[config.mk]
export PLATFORM = ihp-sg13g2
export DESIGN_NAME = md_unit
export DESIGN_NICKNAME = d
export VERILOG_FILES = /design/src/rtl/md_pkg.sv /design/src/rtl/md_div_core.sv /design/src/rtl/md_unit.sv
export SDC_FILE = /design/constraint.sdc
export NUM_CORES = 2
export LEC_CHECK = 0
export ABC_AREA = 0
export BUFFER_PORTS_ARGS = -buffer_cell sg13g2_buf_2
export CORE_MARGIN = 35
export CORE_UTILIZATION = 35
export CTS_CLUSTER_SIZE = 8
export DETAILED_ROUTE_END_ITERATION = 16
export GPL_ROUTABILITY_DRIVEN = 0
export PLACE_DENSITY_LB_ADDON = 0.2
export SLEW_MARGIN = 20
export SYNTH_ARGS = -nofsm -noshare
export SYNTH_HDL_FRONTEND = slang
export SYNTH_SLANG_ARGS = --single-unit
[constraint.sdc]
create_clock -name clk -period 6.03 [get_ports clk]
set_input_delay 0.603 -clock clk [delete_from_list [all_inputs] [get_ports clk]]
set_output_delay 0.603 -clock clk [all_outputs]
set_load 0.02 [all_outputs]
[src/rtl/md_pkg.sv]
// Shared definitions for the multiply/divide unit: op encodings, FSM states
// and default latencies.
package md_pkg;

   typedef enum logic [2:0] {
      OP_NONE  = 3'd0,
      OP_MULT  = 3'd1,
      OP_MULTU = 3'd2,
      OP_DIV   = 3'd3,
      OP_DIVU  = 3'd4,
      OP_MTHI  = 3'd5,
      OP_MTLO  = 3'd6,
      OP_RSVD  = 3'd7
   } md_op_e;

   typedef enum logic {
      IDLE = 1'b0,
      RUN  = 1'b1
   } md_state_e;

   localparam int DEF_MULT_LAT = 5;
   localparam int DEF_DIV_LAT  = 10;
   // Wide enough for the largest legal latency (31).
   localparam int CNT_W        = 5;

endpackage

[src/rtl/md_div_core.sv]
// Combinational signed/unsigned divider: truncating quotient, remainder takes
// the dividend's sign. Divide-by-zero is flagged and yields zero outputs.
module md_div_core #(
   parameter int WIDTH = 32
) (
   input  logic [WIDTH-1:0] a,
   input  logic [WIDTH-1:0] b,
   input  logic             is_signed,
   output logic [WIDTH-1:0] q,
   output logic [WIDTH-1:0] r,
   output logic             div_zero
);

   logic             neg_a, neg_b;
   logic [WIDTH-1:0] mag_a, mag_b, mag_b_safe, mag_q, mag_r;

   // Divide magnitudes, then restore signs; -2^(W-1)/-1 falls out as 2^(W-1).
   always_comb begin
      neg_a      = is_signed & a[WIDTH-1];
      neg_b      = is_signed & b[WIDTH-1];
      mag_a      = neg_a ? (~a + 1'b1) : a;
      mag_b      = neg_b ? (~b + 1'b1) : b;
      div_zero   = (b == '0);
      mag_b_safe = div_zero ? {{(WIDTH-1){1'b0}}, 1'b1} : mag_b;
      mag_q      = mag_a / mag_b_safe;
      mag_r      = mag_a % mag_b_safe;
      q          = '0;
      r          = '0;
      if (!div_zero) begin
         q = (neg_a ^ neg_b) ? (~mag_q + 1'b1) : mag_q;
         r = neg_a ? (~mag_r + 1'b1) : mag_r;
      end
   end

endmodule

[src/rtl/md_unit.sv]
// HI/LO multiply/divide unit with fixed-latency IDLE/RUN sequencing.
// Divide support is built only when MD_UNIT_DIV_EN is defined.
module md_unit
   import md_pkg::*;
#(
   parameter int WIDTH    = 32,
   parameter int MULT_LAT = DEF_MULT_LAT,
   parameter int DIV_LAT  = DEF_DIV_LAT
) (
   input  logic             clk,
   input  logic             reset,
   input  logic             start,
   input  logic [2:0]       op,
   input  logic [WIDTH-1:0] a,
   input  logic [WIDTH-1:0] b,
   output logic             busy,
   output logic             done,
   output logic [WIDTH-1:0] hi,
   output logic [WIDTH-1:0] lo,
   output md_state_e        state_dbg
);

   // Handshake: a request (start with op 1..6) is taken on a rising edge only
   // while busy=0; there is no ready/ack beyond busy, so the requester must hold
   // off long ops until busy drops. done marks the cycle HI/LO show a result.

   md_state_e          state, state_nxt;
   logic [CNT_W-1:0]   cnt, cnt_nxt;
   logic               done_nxt, load_res, commit;
   logic               is_mul, is_div, is_long, signed_op, accept;
   logic [2*WIDTH-1:0] ext_a, ext_b, prod, res_nxt;
   logic               skip_nxt;
   logic [WIDTH-1:0]   res_hi, res_lo;
   logic               res_skip;

   assign is_mul    = (op == OP_MULT) || (op == OP_MULTU);
   assign signed_op = (op == OP_MULT) || (op == OP_DIV);
   assign is_long   = is_mul || is_div;
   assign accept    = start && (state == IDLE) &&
                      (is_long || (op == OP_MTHI) || (op == OP_MTLO));

   assign ext_a = signed_op ? {{WIDTH{a[WIDTH-1]}}, a} : {{WIDTH{1'b0}}, a};
   assign ext_b = signed_op ? {{WIDTH{b[WIDTH-1]}}, b} : {{WIDTH{1'b0}}, b};
   assign prod  = ext_a * ext_b;

`ifdef MD_UNIT_DIV_EN
   logic [WIDTH-1:0] div_q, div_r;
   logic             div_zero;

   assign is_div = (op == OP_DIV) || (op == OP_DIVU);

   md_div_core #(.WIDTH(WIDTH)) u_div (
      .a         (a),
      .b         (b),
      .is_signed (signed_op),
      .q         (div_q),
      .r         (div_r),
      .div_zero  (div_zero)
   );

   always_comb begin
      res_nxt  = prod;
      skip_nxt = 1'b0;
      if (is_div) begin
         res_nxt  = {div_r, div_q};
         skip_nxt = div_zero;
      end
   end
`else
   assign is_div   = 1'b0;
   assign res_nxt  = prod;
   assign skip_nxt = 1'b0;
`endif

   always_comb begin
      state_nxt = state;
      cnt_nxt   = cnt;
      done_nxt  = 1'b0;
      load_res  = 1'b0;
      commit    = 1'b0;
      case (state)
         IDLE: begin
            if (accept && is_long) begin
               state_nxt = RUN;
               cnt_nxt   = is_mul ? CNT_W'(MULT_LAT) : CNT_W'(DIV_LAT);
               load_res  = 1'b1;
            end
         end
         RUN: begin
            if (cnt == CNT_W'(1)) begin
               state_nxt = IDLE;
               cnt_nxt   = '0;
               done_nxt  = 1'b1;
               commit    = 1'b1;
            end else begin
               cnt_nxt = cnt - 1'b1;
            end
         end
         default: state_nxt = IDLE;
      endcase
   end

   // The result is computed at accept and parked in res_*; HI/LO only change
   // on the final edge so nothing intermediate is ever visible.
   always_ff @(posedge clk or negedge reset) begin
      if (!reset) begin
         state    <= IDLE;
         cnt      <= '0;
         done     <= 1'b0;
         hi       <= '0;
         lo       <= '0;
         res_hi   <= '0;
         res_lo   <= '0;
         res_skip <= 1'b0;
      end else begin
         state <= state_nxt;
         cnt   <= cnt_nxt;
         done  <= done_nxt;
         if (load_res) begin
            res_hi   <= res_nxt[2*WIDTH-1:WIDTH];
            res_lo   <= res_nxt[WIDTH-1:0];
            res_skip <= skip_nxt;
         end
         if (commit) begin
            if (!res_skip) begin
               hi <= res_hi;
               lo <= res_lo;
            end
         end else if (accept && (op == OP_MTHI)) begin
            hi <= a;
         end else if (accept && (op == OP_MTLO)) begin
            lo <= a;
         end
      end
   end

   assign busy      = (state == RUN);
   assign state_dbg = state;

endmodule

# After elaboration in Yosys (flattened, before gate mapping)
# Cells that the tools add are included.
totals:
  elab_cells: 47
  input_bits: 70
  out_inout_bits: 67
  register_bits: 135
op_classes:
  bitwise_logic: 1
  n_mux: 17
  eq_ne: 8
  n_mul: 1
  n_reduce_logical: 12
  addsub: 1
op_table:
  columns: ["op", "n"]
  rows:
  - ["2-to-1 mux 32 bit", 5]
  - ["2-to-1 mux 64 bit", 2]
  - ["multiplier 64 x 64 -> 64 bit", 1]
  - ["2-to-1 mux 5 bit", 2]
  - ["one-hot mux 5 bit (2 select lines)", 1]
  - ["equality test 3 x 2 -> 1 bit, second input constant", 2]
  - ["equality test 3 bit, second input constant", 2]
  - ["equality test 5 x 1 -> 1 bit, second input constant", 1]
  - ["logical AND 1 bit", 5]
  - ["2-to-1 mux 1 bit", 5]
  - ["subtractor 5 x 1 -> 5 bit, second input constant", 1]
  - ["logical OR 1 bit", 4]
  - ["2-to-1 mux 4 bit", 1]
  - ["nonzero test 2 bit", 2]
  - ["equality test 3 x 1 -> 1 bit, second input constant", 1]
  - ["!= test 2 x 1 -> 1 bit, second input constant", 1]
  - ["!= test 2 bit, second input constant", 1]
  - ["one-hot mux 1 bit (2 select lines)", 1]
  - ["AND reduction 2 bit", 1]
  - ["inverter 1 bit", 1]

# Longest topological paths before layout
depth:
  word_depth: 9
  mapped_depth: 56
  depth_no_buf: 41

# Worst setup path before layout
# OpenSTA, ideal clock, no wires.
synth_path:
  path_type: "input to register"
  from: "input port b[4]"
  to: "register res_hi[31]"
  n_path_buf: 13
  setup_ps: 128
  arrival_ps: 6054
  stages: 52
  required_time_ps: 5902
  setup_slack_ps: -152
  path_cell_list: "buf_8 -> buf_8 -> buf_8 -> buf_4 -> buf_2 -> nand2_1 -> xnor2_1 -> xor2_1 -> xnor2_1 -> nand3_1 -> and2_1 -> buf_1 -> xor2_1 -> buf_2 -> a21o_1 -> a221oi_1 -> xnor2_1 -> buf_2 -> [... 16 more ...] -> a21o_1 -> a21oi_2 -> o21ai_1 -> a21oi_2 -> o21ai_1 -> a22oi_1 -> o21ai_1 -> buf_4 -> a21o_1 -> a221oi_1 -> buf_2 -> o21ai_1 -> a21o_1 -> a21oi_2 -> o21ai_1 -> nand2_2 -> xnor2_1 -> o21ai_1"
synth_via:
  elab_chain_len: 2
synth_lines:
  columns: ["element", "line_no", "text"]
  rows:
  - ["start: declaration", "md_unit.sv:15", "input logic [WIDTH-1:0] b,"]
  - ["2-to-1 mux 64 bit", "md_unit.sv:43", "assign ext_b = signed_op ? {{WIDTH{b[WIDTH-1]}}, b} : {{WIDTH{1'b0}}, b};"]
  - ["multiplier 64 x 64 -> 64 bit", "md_unit.sv:44", "assign prod = ext_a * ext_b;"]
  - ["end signal: assignment", "md_unit.sv:120", "res_hi <= res_nxt[2*WIDTH-1:WIDTH];"]
  - ["end: declaration", "md_unit.sv:33", "logic [WIDTH-1:0] res_hi, res_lo;"]
# Every way passes these cells.
# A chain may end at the register's enable or synchronous reset.

# Final worst setup path
layout_path:
  from: "input port b[18]"
  to: "register res_lo[23]"
layout_via:
  elab_chain_len: 2
layout_lines:
  columns: ["element", "line_no", "text"]
  rows:
  - ["2-to-1 mux 64 bit", "md_unit.sv:43", null]
  - ["multiplier 64 x 64 -> 64 bit", "md_unit.sv:44", null]
  - ["end signal: assignment", "md_unit.sv:121", "res_lo <= res_nxt[WIDTH-1:0];"]
  - ["end: declaration", "md_unit.sv:33", null]
# Every way passes these cells.

==> results.cfg <==
[placement]
dp_hpwl_um = 365000
port-buffer-count = 136
place_area_um2 = 166000
dpl_worst_slack_ns = -1.68

[cts]
cts_max_level = 5
clock_latency_ns = 0.29
cts_buffer_depth = 3
cts_tree = built
cts_sinks = 135
cts.clk_slew.worst_paths_ns = 0.02
cts_root_buffer = buf_16
cts_buffers = 49

[global_routing]
grt_overflow = 0
grt_pass1_vias = 91100
grt.total_usage_pct = 10.6
grt_max_degree = 17
grt_first_pass_wirelength_um = 623000
antenna_found_initial = 9

[floorplan]
start_util_pct = 35.3
num_io_pins = 137
die-area_um2 = 482000
coreArea_um2 = 387000
die_height_um = 695
num_rows = 164
tap_cells = 0
die_x_um = 695

[yosys]
ys.flop_type = dfrbpq_1
synth_seq_cells = 135
avgSynthCellArea_um2 = 10.7
synth_cell_types = 38
syn_nets = 12800
syn-instance-count = 12700
yosysWarnings = 1
syn_area_um2 = 137000
ys_seq_area_share_pct = 4.84

[final_layout]
multi_input_area_um2 = 114000
post-route-util_pct = 45.5
final_cell_area_um2 = 176000
drive_above_1_share_pct = 8.23
layout.cells.most_common = buf_1
n_fill_cell = 25300
seqCellArea_um2 = 6610
num-nets-final = 17400
layout_common_cells = buf_1, xnor2_1, nand2_1
area_growth_syn_to_layout_pct = 29.0

[worst_setup_path]
crit_family = buffers and inverters
criticalPathCategory = in2reg
worstPathMaxFanout = 8
path_buf_inv = 55
critPathLaunchType = input pin
r2r_setup_slack_ns = 3.84
max_stage_delay_ns = 0.29
cp-end-kind = flop
cp_common_cell = buf_1
cp.arrival_ns = 7.29
cpMaxStageDelayCell = xor2_1
required_ns = 6.19

[timing]
rsz0062_at_grt = true
final.min_clock_period_ns = 7.13
worst_slack_ns = -1.10
slew_headroom_pct = 81.2
hold_viol = 0
fin_skew_ns = 0.00993
hold_slack_ns = 0.278
fmax_mhz = 140
drv_fanout = 1
finalSetupViolations = 21
finalMaxSlewViolations = 0
tightest_slew_ns = 0.470
period_share_pct = 118

[worst_hold_path]
hold_class = reg2reg

[detailed_routing]
ant_nets = 0
initialDrtViolationCount = 5800
drc = 0
drt_pre_antenna_iters = 5
via_count = 98000
routedLengthmetal2_um = 213000
routed_wirelength_um = 419000
metal3WireLength_um = 167000
metal4_length_um = 38400
wl_per_cell_um = 24.2
routed_via_density = 5.66

[status]
violations = fanout limit, setup timing
status = complete, but fails checks

[flow_run]
drv_cap = 0
synthesized netlist by cell type (50+ instances only):
cell | instances | area share [%]
xor2_1 | 647 | 6.9
nand2b_1 | 258 | 1.7
nor4_1 | 65 | 0.52
or3_1 | 57 | 0.53
and2_1 | 311 | 2.1
buf_1 | 1012 | 5.4
mux2_1 | 86 | 1.1
nand3_1 | 199 | 1.3
buf_8 | 154 | 2.7
nand4_1 | 246 | 2.0
and3_1 | 76 | 0.71
buf_4 | 154 | 1.6
nor2b_1 | 227 | 1.5
buf_2 | 250 | 1.7
nand2_1 | 2055 | 11
o21ai_1 | 1247 | 8.3
or2_1 | 277 | 1.8
xnor2_1 | 2194 | 23
a21o_1 | 311 | 2.9
nor3_1 | 160 | 1.1
a22oi_1 | 285 | 2.3
a21oi_1 | 863 | 5.7
nand3b_1 | 50 | 0.47
nor2_1 | 917 | 4.9
dfrbpq_1 | 135 | 4.8
a221oi_1 | 127 | 1.4
inv_1 | 279 | 1.1
area by class of cell:
| cell class | count | area share [%] |
|---|---|---|
| antenna | 3 | 0.00927 |
| clock buffer | 49 | 1.26 |
| clock inverter | 7 | 0.0216 |
| inverter | 279 | 0.863 |
| multi-input combinational | 10800 | 64.5 |
| sequential | 135 | 3.75 |
| timing repair buffer | 6068 | 29.6 |
worst reg2reg max path, stage by stage (launching register included):
cell      delay [ns]
dfrbpq_1        0.22
nor2b_1         0.27
nand2_1         0.14
nor3_1          0.39
buf_1           0.25
buf_1           0.20
buf_1           0.20
buf_1           0.19
nor2b_1         0.07
a21oi_1         0.08
o21ai_1         0.07
path summary, 6_finish.rpt:
kind                                        startpoint                     end  depth (start not counted)
worst min register to register  res_lo[12]$_DFFE_PN0P_      lo[12]$_DFFE_PN0P_                          2
min in group asynchronous                        reset      hi[30]$_DFFE_PN0P_                          1
worst min-delay path            res_lo[12]$_DFFE_PN0P_      lo[12]$_DFFE_PN0P_                          2
worst max register to register          busy$_DFF_PN0_      lo[11]$_DFFE_PN0P_                         10
worst max-delay path                             b[18]  res_lo[23]$_DFFE_PN0P_                         73
max in group asynchronous                        reset      lo[19]$_DFFE_PN0P_                          5
metal layers:
metal / global-route usage (%) / share of wire, % / vias up
Metal5: 0.0367 / 0.13 / -
Metal1: - / - / 50700
Metal4: 1.70 / 9.2 / 43
Metal2: 26.2 / 51 / 43400
Metal3: 15.8 / 40 / 3772
logic make-up (layout without fill, tap and decap cells):
logic type	Yosys count	count (layout)	share of synthesized area [%]
multiplexers	89	89	1.21
other	0	3	0
AO/OA/AOI/OAI	2849	2849	20.7
AND/OR/NAND/NOR	4975	4975	30.3
flip-flops	135	135	4.84
XOR/XNOR	2841	2841	30.2
buffers and inverters	1856	6403	12.7
sequential cells by signal (all words and copies together) (netlist names):
| register | flops |
|---|---|
| busy | 1 |
| cnt | 5 |
| done | 1 |
| hi | 32 |
| lo | 32 |
| res_hi | 32 |
| res_lo | 32 |
through the flow:
step / cells / setup TNS [ns]
CTS: 17000 / -6.79
finish: 17300 / -11.52
global placement: 16700 / -14.66
global route: 17300 / -22.75
detailed placement: 16700 / -18.52
floorplan: 12700 / -0.0278
repair_timing:
item                                    CTS  global route
hold buffers                              0             0
setup buffers                           284           341
endpoints found under the setup margin   18            25
cloned                                    0             0
resized for setup                       260           376
pin swaps                               231           386
hold endpoints to repair                  0             0
Power is not shown: default switching activity piles up to over one toggle a cycle in this logic, so the estimate is an artifact.
